<file path="src/rtl/uart_pkg.sv">
// Shared constants, state encoding and parity helper for the UART receive path.
package uart_pkg;

    localparam int BAUD_START  = 1;
    localparam int BAUD_DATA   = 8;
    localparam int BAUD_PARITY = 1;
    localparam int BAUD_STOP   = 2;
    localparam int FRAME_BAUDS = BAUD_START + BAUD_DATA + BAUD_PARITY + BAUD_STOP;

    // Tick-count values at which the deframer changes phase.
    localparam logic [3:0] DATA_LAST_TICK  = 4'(BAUD_START + BAUD_DATA - 1);
    localparam logic [3:0] FRAME_LAST_TICK = 4'(FRAME_BAUDS - 1);

    typedef logic [2:0] state_t;

    localparam state_t IDLE   = 3'd0;
    localparam state_t DATA   = 3'd1;
    localparam state_t PARITY = 3'd2;
    localparam state_t STOP1  = 3'd3;
    localparam state_t STOP2  = 3'd4;
    localparam state_t DONE   = 3'd5;

    function automatic logic calc_parity(input logic [7:0] data, input logic odd);
        return (^data) ^ odd;
    endfunction

endpackage

</file>
<file path="src/rtl/uart_rx_frame_if.sv">
// Byte-side bundle of the UART deframer: serial input, baud pulse, holding-register handshake.
interface uart_rx_frame_if;
    import uart_pkg::*;

    logic       rx;
    logic       baud_tick;
    logic [7:0] rx_data;
    logic       rx_valid;
    logic       rx_ready;
    logic       parity_err;
    logic       frame_err;
    logic       overrun;
    logic       busy;
    state_t     fsm_state;

    // rx_valid/rx_ready: a byte transfers on every cycle where both are high; while
    // rx_valid is high, rx_data and the error flags hold steady, and rx_valid never drops
    // without a transfer.
    modport slave (
        input  rx, baud_tick, rx_ready,
        output rx_data, rx_valid, parity_err, frame_err, overrun, busy, fsm_state
    );

    modport master (
        output rx, baud_tick, rx_ready,
        input  rx_data, rx_valid, parity_err, frame_err, overrun, busy, fsm_state
    );

endinterface

</file>
<file path="src/rtl/uart_sync.sv">
// Flop-chain synchroniser for asynchronous Rx-side inputs; resets to the idle-high level.
module uart_sync #(
    parameter int STAGES = 2
) (
    input  logic ref_clk,
    input  logic reset,
    input  logic d,
    output logic q
);

    logic [STAGES-1:0] chain;

    always_ff @(posedge ref_clk) begin
        if (reset) begin
            chain <= '1;
        end else begin
            chain <= {chain[STAGES-2:0], d};
        end
    end

    assign q = chain[STAGES-1];

endmodule

</file>
<file path="src/rtl/uart_rx_frame.sv">
// UART receive deframer: samples 12 bit-centre ticks per frame, checks start/parity/stop,
// and hands the byte plus error flags to the packet layer through a one-entry holding register.
module uart_rx_frame
    import uart_pkg::*;
#(
    parameter bit PARITY_ODD  = 1'b0,
    parameter int SYNC_STAGES = 2
) (
    input logic            ref_clk,
    input logic            reset,
    uart_rx_frame_if.slave bus
);

    logic       rx_s;
    state_t     state;
    logic [3:0] tick_cnt;
    logic [7:0] shift_reg;
    logic       start_bit;
    logic       par_bit;
    logic       stop1_bit;
    logic       stop2_bit;

    logic [7:0] data_q;
    logic       valid_q;
    logic       parity_err_q;
    logic       frame_err_q;
    logic       overrun_q;
    logic       can_load;

    uart_sync #(.STAGES(SYNC_STAGES)) u_sync (
        .ref_clk (ref_clk),
        .reset   (reset),
        .d       (bus.rx),
        .q       (rx_s)
    );

    // The tick counter free-runs on baud ticks so a bad start bit never breaks alignment.
    always_ff @(posedge ref_clk) begin
        if (reset) begin
            tick_cnt  <= 4'd0;
            state     <= IDLE;
            shift_reg <= 8'd0;
            start_bit <= 1'b0;
            par_bit   <= 1'b0;
            stop1_bit <= 1'b0;
            stop2_bit <= 1'b0;
        end else begin
            if (bus.baud_tick) begin
                tick_cnt <= (tick_cnt == FRAME_LAST_TICK) ? 4'd0 : tick_cnt + 4'd1;
            end
            case (state)
                IDLE: begin
                    if (bus.baud_tick) begin
                        start_bit <= rx_s;
                        state     <= DATA;
                    end
                end
                DATA: begin
                    if (bus.baud_tick) begin
                        shift_reg <= {rx_s, shift_reg[7:1]};
                        if (tick_cnt == DATA_LAST_TICK) begin
                            state <= PARITY;
                        end
                    end
                end
                PARITY: begin
                    if (bus.baud_tick) begin
                        par_bit <= rx_s;
                        state   <= STOP1;
                    end
                end
                STOP1: begin
                    if (bus.baud_tick) begin
                        stop1_bit <= rx_s;
                        state     <= STOP2;
                    end
                end
                STOP2: begin
                    if (bus.baud_tick) begin
                        stop2_bit <= rx_s;
                        state     <= DONE;
                    end
                end
                DONE:    state <= IDLE;
                default: state <= IDLE;
            endcase
        end
    end

    // A full register that is being drained in the DONE cycle still accepts the new frame.
    assign can_load = !valid_q || bus.rx_ready;

    always_ff @(posedge ref_clk) begin
        if (reset) begin
            data_q       <= 8'd0;
            valid_q      <= 1'b0;
            parity_err_q <= 1'b0;
            frame_err_q  <= 1'b0;
            overrun_q    <= 1'b0;
        end else if (state == DONE) begin
            if (can_load) begin
                data_q       <= shift_reg;
                valid_q      <= 1'b1;
                parity_err_q <= par_bit != calc_parity(shift_reg, PARITY_ODD);
                frame_err_q  <= start_bit | ~stop1_bit | ~stop2_bit;
                overrun_q    <= 1'b0;
            end else begin
                overrun_q <= 1'b1;
            end
        end else if (valid_q && bus.rx_ready) begin
            valid_q   <= 1'b0;
            overrun_q <= 1'b0;
        end
    end

    assign bus.rx_data    = data_q;
    assign bus.rx_valid   = valid_q;
    assign bus.parity_err = parity_err_q;
    assign bus.frame_err  = frame_err_q;
    assign bus.overrun    = overrun_q;
    assign bus.busy       = (state == DATA) || (state == PARITY) ||
                            (state == STOP1) || (state == STOP2);
    assign bus.fsm_state  = state;

endmodule

</file>
<file path="src/flat_wrapper.sv">
// flat-port wrapper written by rule: the top's interface ports become plain ports
module uart_rx_frame_flat import uart_pkg::*;
#(
    parameter bit PARITY_ODD  = 1'b0,
    parameter int SYNC_STAGES = 2
)
  (ref_clk, reset, bus_rx, bus_baud_tick, bus_rx_ready, bus_rx_data, bus_rx_valid, bus_parity_err, bus_frame_err, bus_overrun, bus_busy, bus_fsm_state);
  uart_rx_frame_if bus_i ();
  input logic ref_clk;
  input logic reset;
  input wire logic [$bits(bus_i.rx)-1:0] bus_rx;
  input wire logic [$bits(bus_i.baud_tick)-1:0] bus_baud_tick;
  input wire logic [$bits(bus_i.rx_ready)-1:0] bus_rx_ready;
  output wire logic [$bits(bus_i.rx_data)-1:0] bus_rx_data;
  output wire logic [$bits(bus_i.rx_valid)-1:0] bus_rx_valid;
  output wire logic [$bits(bus_i.parity_err)-1:0] bus_parity_err;
  output wire logic [$bits(bus_i.frame_err)-1:0] bus_frame_err;
  output wire logic [$bits(bus_i.overrun)-1:0] bus_overrun;
  output wire logic [$bits(bus_i.busy)-1:0] bus_busy;
  output wire logic [$bits(bus_i.fsm_state)-1:0] bus_fsm_state;
  assign bus_i.rx = bus_rx;
  assign bus_i.baud_tick = bus_baud_tick;
  assign bus_i.rx_ready = bus_rx_ready;
  assign bus_rx_data = bus_i.rx_data;
  assign bus_rx_valid = bus_i.rx_valid;
  assign bus_parity_err = bus_i.parity_err;
  assign bus_frame_err = bus_i.frame_err;
  assign bus_overrun = bus_i.overrun;
  assign bus_busy = bus_i.busy;
  assign bus_fsm_state = bus_i.fsm_state;
  uart_rx_frame #(.PARITY_ODD(PARITY_ODD), .SYNC_STAGES(SYNC_STAGES)) u_core (.ref_clk(ref_clk), .reset(reset), .bus(bus_i));
endmodule
</file>
<file path="config.mk">
export PLATFORM = asap7
export DESIGN_NAME = uart_rx_frame_flat
export DESIGN_NICKNAME = d
export VERILOG_FILES = /design/src/rtl/uart_pkg.sv /design/src/rtl/uart_rx_frame_if.sv /design/src/rtl/uart_sync.sv /design/src/rtl/uart_rx_frame.sv /design/src/flat_wrapper.sv
export SDC_FILE = /design/constraint.sdc
export NUM_CORES = 1
export LEC_CHECK = 0
export BUFFER_PORTS_ARGS = -buffer_cell BUFx2_ASAP7_75t_R
export CAP_MARGIN = 15
export CORE_UTILIZATION = 54
export CORNER = WC
export CTS_BUF_LIST = BUFx8_ASAP7_75t_R
export CTS_CLUSTER_SIZE = 14
export DETAILED_ROUTE_END_ITERATION = 10
export HOLD_SLACK_MARGIN = 6.0
export PLACE_DENSITY = 0.88
export SLEW_MARGIN = 20
export SYNTH_ARGS = -nofsm -noshare
export SYNTH_HDL_FRONTEND = slang
export SYNTH_SLANG_ARGS = --single-unit
</file>
<file path="constraint.sdc">
# times in ps, capacitances in fF
create_clock -name ref_clk -period 390 [get_ports ref_clk]
set_input_delay 19.5 -clock ref_clk [delete_from_list [all_inputs] [get_ports ref_clk]]
set_output_delay 19.5 -clock ref_clk [all_outputs]
set_load 3 [all_outputs]
</file>
<file path="asap7_excerpts/config.mk">
# From asap7/config.mk (excerpt)
# The design's config.mk overrides what is set with ?=.
export DONT_USE_CELLS          = *x1p*_ASAP7* *xp*_ASAP7*
export DONT_USE_CELLS          += SDF* ICG*
export IO_PLACER_H             ?= M4
export IO_PLACER_V             ?= M5
export MIN_ROUTING_LAYER       ?= M2
export MIN_CLK_ROUTING_LAYER   ?= M4
export MAX_ROUTING_LAYER       ?= M7
</file>
<file path="asap7_excerpts/tech.lef">
# From asap7/lef/asap7_tech_1x_201209.lef (excerpt)
LAYER M2
  TYPE ROUTING ;
  DIRECTION HORIZONTAL ;
  WIDTH 0.018 ;
  PITCH 0.045 0.036 ;
END M2
LAYER M3
  TYPE ROUTING ;
  DIRECTION VERTICAL ;
  PITCH 0.036 ;
  WIDTH 0.018 ;
END M3
LAYER M4
  TYPE ROUTING ;
  DIRECTION HORIZONTAL ;
  PITCH 0.048 ;
  WIDTH 0.024 ;
END M4
LAYER M5
  TYPE ROUTING ;
  DIRECTION VERTICAL ;
  PITCH 0.048 ;
  WIDTH 0.024 ;
END M5
LAYER M6
  TYPE ROUTING ;
  DIRECTION HORIZONTAL ;
  PITCH 0.064 ;
  WIDTH 0.032 ;
END M6
LAYER M7
  TYPE ROUTING ;
  DIRECTION VERTICAL ;
  PITCH 0.064 ;
  WIDTH 0.032 ;
  TYPE ROUTING ;
  DIRECTION VERTICAL ;
END M7
# From asap7/lef/asap7sc7p5t_28_R_1x_220121a.lef (excerpt)
SITE asap7sc7p5t
  CLASS CORE ;
  SIZE 0.054 BY 0.270 ;
END asap7sc7p5t
</file>
<file path="asap7_excerpts/setRC.tcl">
# From asap7/setRC.tcl (excerpt)
# kohm/um and fF/um, for estimates until the routed wires are extracted.
set_layer_rc -layer M2 -resistance 4.62311E-02 -capacitance 1.84542E-01
set_layer_rc -layer M3 -resistance 3.63251E-02 -capacitance 1.53955E-01
set_layer_rc -layer M4 -resistance 2.03083E-02 -capacitance 1.89434E-01
set_layer_rc -layer M5 -resistance 1.93005E-02 -capacitance 1.71593E-01
set_layer_rc -layer M6 -resistance 1.18619E-02 -capacitance 1.76146E-01
set_layer_rc -layer M7 -resistance 1.25311E-02 -capacitance 1.47030E-01
set_wire_rc -signal -resistance 3.23151E-02 -capacitance 1.73323E-01
set_wire_rc -clock -resistance 5.13971E-02 -capacitance 1.44549E-01
</file>
<file path="asap7_excerpts/cells.lib">
/* Parts of the Liberty data used for synthesis and timing (excerpt, values as in the source).
   Cells: for some kinds of gate, the type with the most total area after synthesis (run 1). Some
   cells of the worst setup path after synthesis (run 1) are included. Delay tables are given for
   some arcs of that path, cut to the rows and columns near its slews and loads. Where several
   tables fit an arc's edges, the slowest sets its delay; tables that set no delay on this path are
   left out. The other tables are samples, cut to their first index points. All files have the units
   and conditions of the first. Everything else is left out. */
/* asap7/lib/NLDM/asap7sc7p5t_INVBUF_RVT_SS_nldm_220122.lib.gz */
library (asap7sc7p5t_INVBUF_RVT_SS_nldm_211120) {
  delay_model : table_lookup;
  capacitive_load_unit (1,ff);
  leakage_power_unit : "1pW";
  time_unit : "1ps";
  voltage_unit : "1V";
  input_threshold_pct_fall : 50;
  input_threshold_pct_rise : 50;
  nom_temperature : 100;
  nom_voltage : 0.63;
  output_threshold_pct_fall : 50;
  output_threshold_pct_rise : 50;
  slew_lower_threshold_pct_fall : 10;
  slew_lower_threshold_pct_rise : 10;
  slew_upper_threshold_pct_fall : 90;
  slew_upper_threshold_pct_rise : 90;
  operating_conditions (PVT_0P63V_100C) {
    process : 1;
    temperature : 100;
    voltage : 0.63;
  }
  lu_table_template (delay_template_7x7_x1) {
    variable_1 : input_net_transition;
    variable_2 : total_output_net_capacitance;
  }
  cell (BUFx2_ASAP7_75t_R) {
    area : 0.0729;
    leakage_power () {
      value : 1885.9;
    }
    pin (Y) {
      direction : output;
      function : "A";
    }
    pin (A) {
      direction : input;
      capacitance : 0.5065;
    }
  }
  cell (BUFx6f_ASAP7_75t_R) {
    area : 0.1458;
    pin (Y) {
      direction : output;
      function : "A";
      timing () {
        related_pin : "A";
        timing_sense : positive_unate;
        timing_type : combinational;
        cell_fall (delay_template_7x7_x1) {
          index_1 ("10, 20, 40, 80");
          index_2 ("2.88, 5.76, 11.52");
          values ( \
            "25.3251, 28.6431, 34.2268", \
            "28.8082, 32.1925, 37.8381", \
            "35.6888, 39.0962, 44.7122", \
            "45.8207, 49.4843, 55.4354" \
          );
        }
      }
    }
    pin (A) {
      direction : input;
      capacitance : 1.11924;
    }
  }
  cell (INVx4_ASAP7_75t_R) {
    area : 0.08748;
    pin (Y) {
      direction : output;
      function : "!A";
      timing () {
        related_pin : "A";
        timing_sense : negative_unate;
        timing_type : combinational;
        cell_fall (delay_template_7x7_x1) {
          index_1 ("40, 80, 160");
          index_2 ("2.88, 5.76");
          values ( \
            "17.1784, 22.9865", \
            "23.169, 31.2518", \
            "31.1597, 42.3885" \
          );
        }
      }
    }
    pin (A) {
      direction : input;
      capacitance : 2.17094;
    }
  }
}
/* asap7/lib/NLDM/asap7sc7p5t_OA_RVT_SS_nldm_211120.lib.gz */
library (asap7sc7p5t_OA_RVT_SS_nldm_211120) {
  lu_table_template (delay_template_7x7_x1) {
    variable_1 : input_net_transition;
    variable_2 : total_output_net_capacitance;
  }
  cell (OA211x2_ASAP7_75t_R) {
    area : 0.11664;
    leakage_power () {
      value : 2244.72;
    }
    pin (Y) {
      direction : output;
      function : "(A1 * B * C) + (A2 * B * C)";
      timing () {
        related_pin : "B";
        timing_sense : positive_unate;
        timing_type : combinational;
        when : "(A1 * A2 * C)";
        cell_fall (delay_template_7x7_x1) {
          index_1 ("10, 20");
          index_2 ("1.44, 2.88");
          values ( \
            "54.3689, 60.5942", \
            "57.5715, 63.7942" \
          );
        }
      }
    }
    pin (A1) {
      direction : input;
      capacitance : 0.452518;
    }
    pin (A2) {
      direction : input;
      capacitance : 0.481403;
    }
    pin (B) {
      direction : input;
      capacitance : 0.364942;
    }
    pin (C) {
      direction : input;
      capacitance : 0.375156;
    }
  }
}
/* asap7/lib/NLDM/asap7sc7p5t_SEQ_RVT_SS_nldm_220123.lib */
library (asap7sc7p5t_SEQ_RVT_SS_nldm_220123) {
  lu_table_template (delay_template_7x7) {
    variable_1 : input_net_transition;
    variable_2 : total_output_net_capacitance;
  }
  power_lut_template (passive_power_template_7x1) {
    variable_1 : input_transition_time;
  }
  cell (DFFHQNx1_ASAP7_75t_R) {
    area : 0.2916;
    leakage_power () {
      value : 3148.24;
    }
    pin (QN) {
      direction : output;
      function : "IQN";
      timing () {
        related_pin : "CLK";
        timing_sense : non_unate;
        timing_type : rising_edge;
        cell_rise (delay_template_7x7) {
          index_1 ("5, 10, 20");
          index_2 ("2.88, 5.76");
          values ( \
            "89.0468, 110.158", \
            "90.8545, 111.962", \
            "94.5251, 115.641" \
          );
        }
      }
    }
    pin (CLK) {
      direction : input;
      capacitance : 0.446638;
      internal_power () {
        when : "(!D * !QN)";
        fall_power (passive_power_template_7x1) {
          index_1 ("5, 10, 20");
          values ( \
            "0.451302, 0.449199, 0.445102" \
          );
        }
      }
    }
    pin (D) {
      direction : input;
      capacitance : 0.524726;
    }
    ff (IQN,IQNN) {
      clocked_on : "CLK";
      next_state : "!D";
    }
  }
}
/* asap7/lib/NLDM/asap7sc7p5t_SIMPLE_RVT_SS_nldm_211120.lib.gz */
library (asap7sc7p5t_SIMPLE_RVT_SS_nldm_211120) {
  lu_table_template (delay_template_7x7_x1) {
    variable_1 : input_net_transition;
    variable_2 : total_output_net_capacitance;
  }
  cell (NAND2x1_ASAP7_75t_R) {
    area : 0.08748;
    leakage_power () {
      value : 1019.9;
    }
    pin (Y) {
      direction : output;
      function : "(!A) + (!B)";
    }
    pin (A) {
      direction : input;
      capacitance : 0.924899;
    }
    pin (B) {
      direction : input;
      capacitance : 0.924444;
    }
  }
  cell (OR2x2_ASAP7_75t_R) {
    area : 0.08748;
    pin (Y) {
      direction : output;
      function : "(A) + (B)";
      timing () {
        related_pin : "A";
        timing_sense : positive_unate;
        timing_type : combinational;
        cell_fall (delay_template_7x7_x1) {
          index_1 ("10, 20, 40");
          index_2 ("1.44, 2.88, 5.76");
          values ( \
            "36.8618, 42.101, 50.722", \
            "39.4118, 44.6492, 53.2617", \
            "44.2834, 49.4875, 58.1488" \
          );
        }
      }
    }
    pin (A) {
      direction : input;
      capacitance : 0.473034;
    }
    pin (B) {
      direction : input;
      capacitance : 0.486821;
    }
  }
  cell (OR3x2_ASAP7_75t_R) {
    area : 0.10206;
    pin (Y) {
      direction : output;
      function : "(A) + (B) + (C)";
      timing () {
        related_pin : "B";
        timing_sense : positive_unate;
        timing_type : combinational;
        cell_fall (delay_template_7x7_x1) {
          index_1 ("20, 40");
          index_2 ("2.88, 5.76");
          values ( \
            "62.7735, 72.9268", \
            "67.0084, 77.1663" \
          );
        }
      }
    }
    pin (A) {
      direction : input;
      capacitance : 0.54974;
    }
    pin (B) {
      direction : input;
      capacitance : 0.50876;
    }
    pin (C) {
      direction : input;
      capacitance : 0.538296;
    }
  }
  cell (OR4x1_ASAP7_75t_R) {
    area : 0.10206;
    pin (Y) {
      direction : output;
      function : "(A) + (B) + (C) + (D)";
      timing () {
        related_pin : "D";
        timing_sense : positive_unate;
        timing_type : combinational;
        cell_fall (delay_template_7x7_x1) {
          index_1 ("5, 10, 20");
          index_2 ("0.72, 1.44");
          values ( \
            "56.8821, 63.1783", \
            "57.9101, 64.2198", \
            "59.705, 66.0229" \
          );
        }
      }
    }
    pin (A) {
      direction : input;
      capacitance : 0.553988;
    }
    pin (B) {
      direction : input;
      capacitance : 0.50988;
    }
    pin (C) {
      direction : input;
      capacitance : 0.505853;
    }
    pin (D) {
      direction : input;
      capacitance : 0.524946;
    }
  }
}
</file>
## Use of the excerpt's cells after synthesis (run 1)

Cells by type:

| cell type | number | area of all instances (um2) |
|---|---|---|
| DFFHQNx1 | 33 | 9.623 |
| OA211x2 | 23 | 2.683 |
| BUFx2 | 27 | 1.968 |
| NAND2x1 | 21 | 1.837 |
| BUFx6f | 2 | 0.292 |
| OR2x2 | 3 | 0.262 |
| OR4x1 | 2 | 0.204 |
| OR3x2 | 1 | 0.102 |
| INVx4 | 1 | 0.087 |
| other types (11) | 69 | 5.832 |
| total | 182 | 22.891 |

## Worst setup path after synthesis (run 1), arc by arc

No wires, ideal clock.

| launch | value |
|---|---|
| path type | flip-flop to flip-flop |
| clock arrival at the launching flip-flop | 0.0 ps |

Arc by arc:

| cell type | arc | transitions | input slew (ps) | load capacitance (fF) | cell delay (ps) | output arrival (ps) |
|---|---|---|---|---|---|---|
| DFFHQNx1 | CLK->QN | rise->rise | 0.0 | 5.56 | 106.9 | 106.9 |
| INVx4 | A->Y | rise->fall | 94.4 | 5.00 | 31.0 | 137.8 |
| OR3x2 | B->Y | fall->fall | 33.6 | 3.49 | 67.8 | 205.6 |
| OR2x2 | A->Y | fall->fall | 33.8 | 1.12 | 41.6 | 247.3 |
| BUFx6f | A->Y | fall->fall | 16.6 | 6.66 | 31.9 | 279.1 |
| OR4x1 | D->Y | fall->fall | 18.5 | 0.36 | 56.3 | 335.4 |
| OA211x2 | B->Y | fall->fall | 18.6 | 1.12 | 55.7 | 391.1 |
| BUFx6f | A->Y | fall->fall | 22.9 | 0.52 | 27.0 | 418.2 |

| end of the path | value |
|---|---|
| arrival time | 418.2 ps |
| required time | 382.1 ps |
| setup slack | -36.1 ps |

==> results of run 1 <==
-- cell families after synthesis --
logic type / share of synthesized area, %
buf+inv: 15.4
simple gates: 19.2
compound gates: 16.4
flops: 42.0
xor+xnor: 7.01
-- layout by cell type, fill, tap and decap left out, types with 3 or more instances in the layout --
master,netlist,routed
INVx1,27,28
OR3x1,8,8
NOR2x1,7,7
BUFx2,27,26
AND3x1,3,3
XNOR2x2,8,8
NAND2x1,21,21
OA211x2,23,23
DFFHQNx1,33,33
BUFx8,0,5
OA21x2,9,9
OR2x2,3,3
-- worst max path at each step --
stage / endpoint / start / depth (start not counted) / slack, ps
2_1_floorplan: u_core.bus.frame_err$_SDFFE_PP0P_ / u_core.bus.fsm_state[1]$_SDFFE_PP0P_ / 7 / -35
3_3_place_gp: u_core.bus.parity_err$_SDFFE_PP0P_ / u_core.shift_reg[0]$_SDFFE_PP0P_ / 5 / 42
3_5_place_dp: u_core.bus.parity_err$_SDFFE_PP0P_ / u_core.shift_reg[0]$_SDFFE_PP0P_ / 5 / 33
4_1_cts: bus_busy / u_core.bus.fsm_state[1]$_SDFFE_PP0P_ / 4 / 15
5_1_grt: bus_busy / u_core.bus.fsm_state[1]$_SDFFE_PP0P_ / 4 / 4
6_report: bus_busy / u_core.bus.fsm_state[1]$_SDFFE_PP0P_ / 4 / 13
-- metal layers --
metal	track usage, %	vias to the layer above	share of wire [%]
M1	-	581	-
M2	14.7	741	38
M3	12.9	76	48
M4	3.81	15	9.6
M5	3.06	0	3.8
M6	0	0	0
M7	0	-	0
-- power groups by stage --
stage / sequential [uW] / combinational [uW] / clock, uW
floorplan: 86.3 / 16.5 / 0
global placement: 86.5 / 17.2 / 0
detailed placement: 86.6 / 17.8 / 0
CTS: 84.2 / 18.1 / 62.5
global route: 84.3 / 19.0 / 65.3
finish: 84.2 / 18.1 / 62.2
-- worst register-to-register path: cells and delay by family (launching register included) --
kind                      cells  stage delay [ps]
xor gates and xnor gates      4              209
AOI/OAI and AO/OA             1               30
DFF                           1               96
-- cell type report --
class                           count  area [um2]
Clock inverter                      3       0.160
Fill cell                         196        15.2
Sequential cell                    33        9.62
Tap cell                           46        1.34
Clock buffer                        5       0.875
Inverter                           28        1.27
Multi-Input combinational cell     92        9.74
Timing Repair Buffer               28        2.07
-- through the flow --
stage | util [%] | hold WS [ps] | area [um2]
after CTS | 62.3 | 7.33 | 25.1
final | 62.3 | 8.28 | 25.1
after global placement | 59.4 | 56.9 | 23.9
after floorplan | - | 14.4 | 22.9
after global routing | 62.3 | 9.86 | 25.1
after detailed placement | 59.4 | 57.5 | 23.9
-- timing repair --
| item | 4_1_cts | 5_1_grt |
|---|---|---|
| endpoints found under the hold margin | 5 | 0 |
| gates resized for setup | 0 | 0 |
| setup buffers | 0 | 0 |
| hold buffers | 2 | 0 |
==> impl_metrics.py, run 1 <==
metrics = {
    "critical_path": {
        "worstSetupPathType": "flip-flop to output pin",
        "crit_top_cell": "BUFx2",
        "reg2reg_depth": 5,
        "crit_required_ps": 371,
        "r2r-start": "u_core.shift_reg[0]$_SDFFE_PP0P_",
        "cpLargestDelayFamily": "flip-flops",
        "worst_path_max_delay_cell": "DFFHQNx1",
        "cp_data_arrival_time_ps": 358,
        "critical_path.max_stage_delay_ps": 95,
        "start_kind": "flip-flop",
        "crit_chain": "BUFx2 -> NAND2x1 -> XNOR2x2 -> BUFx2",
        "r2r_end": "u_core.bus.parity_err$_SDFFE_PP0P_",
        "cp_max_fo": 6,
        "endpoint_kind": "output pin",
        "crit_buf_inv": 2,
        "reg2reg_slack_ps": 38,
    },
    "timing": {
        "drv_slew": 0,
        "fin_skew_ps": 3.06,
        "fin_ws_ps": 12.8,
        "max_freq_mhz": 2650,
        "tightest_slew_ps": 198,
        "fin_setup_tns_ps": 0,
        "fin_crit_ps": 377,
        "slew-limit-headroom_pct": 38.2,
        "finalCritPeriodShare_pct": 96.7,
        "hold_viol": 0,
        "final-setup-viol-count": 0,
        "rsz0062_at_grt": "no",
    },
    "power_and_ir_drop": {
        "switching_power_uw": 36.7,
        "power_density_nw_per_um2": 6560,
        "sw_frac_of_total_pct": 22.3,
        "p_leak_uw": 0.333,
        "p_clk_share_pct": 37.8,
        "ir_drop_uv": 2260,
        "finalPower_uw": 164,
        "internal_power_uw": 127,
        "pwr-share-seq_pct": 51.2,
        "combPwrFrac_pct": 11.0,
    },
    "floorplanning": {
        "die_x_um": 8.51,
        "dieArea_um2": 72.4,
        "ioPinCount": 21,
        "core_um2": 40.2,
        "die_h_um": 8.51,
        "row_count": 23,
        "start_util_pct": 56.9,
    },
    "synth": {
        "async_flop_share_pct": 0,
        "yosysMostFrequentCell": "DFFHQNx1",
        "syn_inst": 182,
        "avgSynthCellArea_um2": 0.126,
        "synthesis.area_um2": 22.9,
        "synth_area_leaders": "DFFHQNx1 42%, OA211x2 12%, BUFx2 8.6%, NAND2x1 8.0%, XNOR2x2 5.6%",
        "synth_warnings": 1,
        "synth.largest_area_cell": "DFFHQNx1",
        "synthTopCellsByCount": "33 x DFFHQNx1, 27 x BUFx2, 27 x INVx1",
        "synthFlopType": "DFFHQNx1",
        "synth.top_cell.area_share_pct": 42.0,
        "ys_seq_area_share_pct": 42.0,
        "ys_ff_latch": 33,
        "syn_nets": 187,
        "post_synth_num_cell_types": 20,
    },
    "routing": {
        "finalWirelength_um": 364,
        "wl_m2_um": 140,
        "m3_length_um": 174,
        "vias_per_cell": 6.01,
        "drcViolationCount": 0,
        "post_drt_wl_per_cell_um": 1.55,
        "drtIter0Drc": 42,
        "vias": 1413,
        "dr.pass1.iters": 2,
        "routed-wl-m4_um": 35,
        "final_antenna_net_count": 0,
    },
    "hold_path": {
        "hold_start": "reset",
        "holdPathStages": 3,
        "min_to": "u_core.tick_cnt[3]$_SDFFE_PP0P_",
        "hold_path_class": "primary input to flip-flop",
    },
    "run_status": {
        "status": "completed",
    },
    "clocking": {
        "cts_num_sinks": 33,
        "cts_tree": "done",
        "htree_levels": 2,
        "clock_path_buffers": 2,
        "cts-buffers-inserted": 5,
        "cts.clk_slew.worst_paths_ps": 21,
        "clock-root-buffer": "BUFx8",
        "clk_latency_ps": 67,
    },
    "cells_and_area": {
        "area_growth_pct": 9.55,
        "fin_cells": 235,
        "n_antenna_cell": 0,
        "final_nets": 193,
        "drive_gt1_share_pct": 43.9,
    },
    "global_routing": {
        "grt_max_degree": 24,
        "track_usage_pct": 6.99,
        "grt_pass1_wl_um": 606,
        "grt_pass1_vias": 1362,
        "overflow": 0,
    },
    "placed_design": {
        "io_buffers": 20,
        "gp_congestion": 0.490,
        "pre_cts_ws_ps": 32.8,
        "place.detailed.hpwl_um": 274,
        "dpl.cell_count": 225,
    },
    "job": {
        "drv_cap": 0,
    },
}
Note: power is estimated with default switching activity, not from simulation.
==> inputs of run 2 (changes only) <==
--- a/config.mk
+++ b/config.mk
@@ -8,5 +8,5 @@
 export BUFFER_PORTS_ARGS = -buffer_cell BUFx2_ASAP7_75t_R
 export CAP_MARGIN = 15
-export CORE_UTILIZATION = 54
+export CORE_UTILIZATION = 30
 export CORNER = WC
 export CTS_BUF_LIST = BUFx8_ASAP7_75t_R
@@ -14,7 +14,8 @@
 export DETAILED_ROUTE_END_ITERATION = 10
 export HOLD_SLACK_MARGIN = 6.0
-export PLACE_DENSITY = 0.88
+export PLACE_DENSITY = 0.59
 export SLEW_MARGIN = 20
 export SYNTH_ARGS = -nofsm -noshare
 export SYNTH_HDL_FRONTEND = slang
 export SYNTH_SLANG_ARGS = --single-unit
+export TNS_END_PERCENT = 10
==> constraint.sdc (replaced) <==
# times in ps, capacitances in fF
create_clock -name ref_clk -period 390 [get_ports ref_clk]
set_input_delay 39 -clock ref_clk [delete_from_list [all_inputs] [get_ports ref_clk]]
set_output_delay 39 -clock ref_clk [all_outputs]
set_load 3 [all_outputs]
==> run 2 against run 1 <==
Setup slack gained 4.9 ps. Highest routed layer unchanged. Count of clock-buffer cells in the layout unchanged. Critical path depth rose by 3. Fmax rose by 1.3%. Register-to-register slack worse by 20 ps. Combinational power is essentially flat. First-iteration DRC count fell by 19%. Via count is 4.4% lower. Non-clock buffer count stayed put. Core utilization down 28 points. Sequential share of layout area down 0.72 points. Design area grew 1.9%.
==> impl_metrics.py, run 2 (synthesis gave the netlist of run 1 again) <==
metrics = {
    "run_status": {
        "status": "completed",
    },
    "global_routing": {
        "overflow": 0,
        "grt_pass1_wl_um": 585,
        "grt_pass1_vias": 1308,
        "grt_max_degree": 20,
        "track_usage_pct": 4.02,
    },
    "placed_design": {
        "io_buffers": 20,
        "dpl_cell_area_um2": 24.4,
        "gp_congestion": 0.507,
        "dpl.cell_count": 243,
        "place.detailed.hpwl_um": 255,
    },
    "routing": {
        "dr.pass1.iters": 3,
        "vias": 1351,
        "wl_m2_um": 141,
        "finalWirelength_um": 340,
        "vias_per_cell": 5.38,
        "m3_length_um": 157,
        "top_layer": "M5",
        "routed-wl-m4_um": 31,
        "drtIter0Drc": 34,
        "post_drt_wl_per_cell_um": 1.35,
        "final_antenna_net_count": 0,
        "drcViolationCount": 0,
    },
    "critical_path": {
        "cpLargestDelayFamily": "simple AND/OR/NAND/NOR gates",
        "crit_required_ps": 437,
        "crit_chain": "BUFx2 -> INVx4 -> OR3x2 -> OR2x2 -> BUFx2 -> NAND2x1 -> OA211x2",
        "crit_buf_inv": 3,
        "worstSetupPathType": "flip-flop to flip-flop",
        "start_kind": "flip-flop",
        "endpoint_kind": "flip-flop",
        "cp_max_fo": 9,
        "worst_path_max_delay_cell": "DFFHQNx1",
        "critical_path.max_stage_delay_ps": 80,
        "crit_top_cell": "BUFx2",
        "cp_data_arrival_time_ps": 419,
    },
    "floorplanning": {
        "ioPinCount": 21,
        "die_h_um": 10.7,
        "dieArea_um2": 115,
        "core_um2": 75.1,
        "row_count": 32,
        "start_util_pct": 30.5,
        "die_x_um": 10.7,
    },
    "timing": {
        "tightest_slew_ps": 169,
        "hold_viol": 0,
        "fin_crit_ps": 372,
        "max_freq_mhz": 2690,
        "rsz0062_at_grt": "no",
        "slew-limit-headroom_pct": 47.3,
        "drv_slew": 0,
        "finalCritPeriodShare_pct": 95.4,
        "fin_skew_ps": 3.11,
        "final-setup-viol-count": 0,
        "fin_setup_tns_ps": 0,
    },
    "clocking": {
        "clk_latency_ps": 66,
        "cts.clk_slew.worst_paths_ps": 20,
        "htree_levels": 2,
        "clock-root-buffer": "BUFx8",
        "cts_num_sinks": 33,
        "cts-buffers-inserted": 5,
        "cts_tree": "done",
        "clock_path_buffers": 2,
    },
    "job": {
        "drv_cap": 0,
    },
    "cells_and_area": {
        "n_antenna_cell": 0,
        "mostFrequentLayoutCells": "33 x DFFHQNx1, 27 x INVx1, 26 x BUFx2",
        "area_growth_pct": 11.7,
        "fin_cells": 251,
        "final_nets": 193,
        "drive_gt1_share_pct": 44.4,
        "nFillCells": 367,
        "final_area_um2": 25.6,
        "final_common_cell": "DFFHQNx1",
    },
    "power_and_ir_drop": {
        "power_density_nw_per_um2": 6330,
        "p_clk_share_pct": 37.1,
        "internal_power_uw": 127,
        "ir_drop_uv": 1370,
        "p_leak_uw": 0.333,
        "switching_power_uw": 34.9,
        "combPwrFrac_pct": 11.0,
        "sw_frac_of_total_pct": 21.6,
        "pwr-share-seq_pct": 51.9,
        "finalPower_uw": 162,
    },
    "hold_path": {
        "hold_path_class": "primary input to flip-flop",
    },
}
-- run 2: final timing paths --
kind                                         from                              endpoint  slack [ps]  depth (start not counted)
min reg2reg     u_core.u_sync.chain[0]$_SDFF_PP1_     u_core.u_sync.chain[1]$_SDFF_PP1_          68                          1
max reg2reg  u_core.bus.fsm_state[1]$_SDFFE_PP0P_    u_core.bus.rx_data[3]$_SDFFE_PP0P_          18                          7
max          u_core.bus.fsm_state[1]$_SDFFE_PP0P_    u_core.bus.rx_data[3]$_SDFFE_PP0P_          18                          7
min                                         reset  u_core.bus.fsm_state[0]$_SDFFE_PP0P_           5                          2
-- run 2: metal layers --
metal | GRT usage, % | up-vias
M7 | 0 | -
M6 | 0 | 0
M5 | 1.08 | 0
M4 | 2.44 | 14
M3 | 7.52 | 62
M2 | 8.74 | 696
M1 | - | 579
-- run 2: power by group through the flow --
stage,registers (uW),logic (uW),clock network [uW]
finish,84.1,17.8,60.0
global route,84.2,18.8,63.9
CTS,84.1,17.7,60.9
detailed placement,86.6,17.6,0
global placement,86.6,17.6,0
floorplan,86.3,16.4,0
-- run 2: layout make-up --
| cell class | count | area, um2 | share of cell area (%) |
|---|---|---|---|
| Multi-Input combinational cell | 92 | 9.80 | 38.3 |
| Sequential cell | 33 | 9.62 | 37.6 |
| Timing Repair Buffer | 28 | 2.07 | 8.10 |
| Tap cell | 64 | 1.87 | 7.30 |
| Inverter | 28 | 1.27 | 4.96 |
| Clock buffer | 5 | 0.875 | 3.42 |
| Clock inverter | 1 | 0.0583 | 0.228 |
-- run 2: timing repair --
item / in CTS / in global routing
endpoints found under the hold margin: 0 / 1
gates resized for setup: 0 / 1
setup endpoints to repair: 1 / 1
setup buffers: 1 / 0
hold buffers: 0 / 1
-- run 2: metrics by stage --
step / util (%) / setup WS (ps) / hold slack (ps)
6_report: 34.0 / 17.8 / 5.41
5_1_grt: 34.0 / 4.23 / 6.06
4_1_cts: 33.9 / 11.6 / 6.08
3_5_place_dp: 32.5 / 32.5 / 68.5
3_3_place_gp: 32.5 / 36.5 / 67.9
2_1_floorplan: - / -34.6 / 33.9
==> inputs of run 3 (changes only) <==
Settings changed: REMOVE_ABC_BUFFERS from default to 1.
Clock period 390 ps to 335 ps, I/O delays scaled along.
==> run 3 against run 2 <==
The run now ends with negative setup slack unresolved. Largest power group unchanged. Largest cell class unchanged. Non-clock buffer count up 12. Critical path type unchanged. Wire length is 1.8% higher. Cell count up 5.6%.
==> impl_metrics.py, run 3 (synthesis gave the netlist of run 1 again) <==
metrics = {
    "placed_design": {
        "gp_congestion": 0.499,
        "pre_cts_ws_ps": -0.0804,
        "io_buffers": 20,
        "dpl.cell_count": 253,
        "place.detailed.hpwl_um": 249,
    },
    "cells_and_area": {
        "final_nets": 205,
        "drive_gt1_share_pct": 48.8,
        "mostFrequentLayoutCells": "33 x DFFHQNx1, 32 x BUFx2, 26 x INVx1",
        "nFillCells": 390,
        "final_common_cell": "DFFHQNx1",
        "n_antenna_cell": 0,
        "fin_cells": 265,
        "area_growth_pct": 18.0,
        "final_core_util_pct": 35.9,
    },
    "clocking": {
        "clock-root-buffer": "BUFx8",
        "htree_levels": 2,
        "cts_tree": "done",
        "cts.clk_slew.worst_paths_ps": 21,
        "clock_path_buffers": 2,
        "clk_latency_ps": 66,
        "cts_num_sinks": 33,
        "cts-buffers-inserted": 5,
    },
    "power_and_ir_drop": {
        "ir_drop_uv": 2440,
        "p_leak_uw": 0.366,
        "power_density_nw_per_um2": 7700,
    },
    "routing": {
        "finalWirelength_um": 346,
        "final_antenna_net_count": 0,
        "drcViolationCount": 0,
        "drtIter0Drc": 35,
        "vias_per_cell": 5.27,
        "dr.pass1.iters": 4,
        "post_drt_wl_per_cell_um": 1.31,
        "vias": 1396,
    },
    "critical_path": {
        "cpLargestDelayFamily": "simple AND/OR/NAND/NOR gates",
        "reg2reg_slack_ps": -7,
        "worstSetupStartpoint": "u_core.bus.fsm_state[1]$_SDFFE_PP0P_",
        "cp_max_fo": 3,
        "worstSetupPathType": "flip-flop to flip-flop",
        "worst_path_max_delay_cell": "DFFHQNx1",
        "cp_data_arrival_time_ps": 402,
        "endpoint_kind": "flip-flop",
        "r2r-start": "u_core.bus.fsm_state[1]$_SDFFE_PP0P_",
        "crit_buf_inv": 2,
        "critical_path.max_stage_delay_ps": 81,
        "crit_cells": 6,
        "endpoint": "u_core.bus.frame_err$_SDFFE_PP0P_",
        "r2r_end": "u_core.bus.frame_err$_SDFFE_PP0P_",
        "crit_required_ps": 395,
        "start_kind": "flip-flop",
        "crit_chain": "BUFx3 -> INVx4 -> OR3x2 -> OR2x2 -> OR4x1 -> OA211x2",
        "reg2reg_depth": 6,
    },
    "run_status": {
        "status": "finished, violations left",
        "violations": "negative setup slack",
    },
    "timing": {
        "slew-limit-headroom_pct": 51.2,
        "fin_crit_ps": 342,
        "max_freq_mhz": 2920,
        "final-setup-viol-count": 2,
        "fin_ws_ps": -7.31,
        "finalCritPeriodShare_pct": 102,
        "rsz0062_at_grt": "yes",
        "fin_skew_ps": 2.71,
        "drv_slew": 0,
        "hold_viol": 0,
        "tightest_slew_ps": 156,
    },
    "job": {
        "drv_cap": 0,
    },
    "floorplanning": {
        "die_x_um": 10.7,
        "ioPinCount": 21,
        "dieArea_um2": 115,
        "row_count": 32,
        "start_util_pct": 30.5,
        "die_h_um": 10.7,
        "core_um2": 75.1,
    },
    "global_routing": {
        "grt_max_degree": 17,
        "track_usage_pct": 4.07,
        "grt_pass1_wl_um": 588,
        "overflow": 0,
        "grt_pass1_vias": 1372,
    },
    "hold_path": {
        "hold_path_class": "primary input to flip-flop",
    },
}
==> run 3: final cells by class <==
type	instances	area (um2)	area share, %
tap	64	1.87	6.91
inverter	28	1.28	4.75
multi-input combinational	92	9.80	36.3
clock inverter	1	0.0583	0.216
clock buffer	7	1.22	4.54
timing repair buffer	40	3.15	11.7
sequential	33	9.62	35.6
==> run 3: where the power goes <==
part           leakage, uW  switching, uW  internal (uW)
Sequential          0.0871           2.08           95.3
Clock               0.0238           32.0           55.8
Combinational        0.255           9.29           13.1
==> run 3: stage by stage <==
step	setup TNS, ps	hold slack [ps]	power [uW]	area, um2
after global placement	0	67.7	122	25.3
final	-8.51	20.7	208	27.0
after floorplan	-264	28.4	117	20.6
after global routing	-104	22.3	214	27.0
after CTS	-5.84	22.2	209	27.0
after detailed placement	-0.0804	68.4	122	25.3
==> run 3: layer usage <==
layer  global-route usage, %  vias up  wire [um]
M1                         -      605          -
M2                      8.78      732        151
M3                      7.32       46        155
M4                      2.69       13         30
M5                      1.30        0          9
M6                         0        0          0
M7                         0        -          0
==> run 3: worst register-to-register path, delay by kind of cell (launching register included) <==
family	cells	stage delay, ps
compound gates	1	54
buf+inv	2	45
flops	1	81
simple gates	3	156
==> run 3: what timing repair did <==
action                     in CTS  in global routing
setup endpoints to repair       1                 16
setup buffers                   3                  0
hold buffers                    1                  0
gates cloned                    0                  0
hold endpoints to repair        1                  0
resized for setup               6                  0
pin swaps                       3                  5
==> run 3: worst min path at each step <==
| stage | endpoint | from | slack, ps | cells after the start |
|---|---|---|---|---|
| global placement | u_core.u_sync.chain[1]$_SDFF_PP1_ | u_core.u_sync.chain[0]$_SDFF_PP1_ | 68 | 1 |
| floorplan | u_core.tick_cnt[3]$_SDFFE_PP0P_ | reset | 28 | 1 |
| global route | u_core.tick_cnt[3]$_SDFFE_PP0P_ | reset | 22 | 3 |
| detailed placement | u_core.u_sync.chain[1]$_SDFF_PP1_ | u_core.u_sync.chain[0]$_SDFF_PP1_ | 68 | 1 |
| CTS | u_core.tick_cnt[3]$_SDFFE_PP0P_ | reset | 22 | 3 |
| finish | u_core.tick_cnt[3]$_SDFFE_PP0P_ | reset | 21 | 3 |
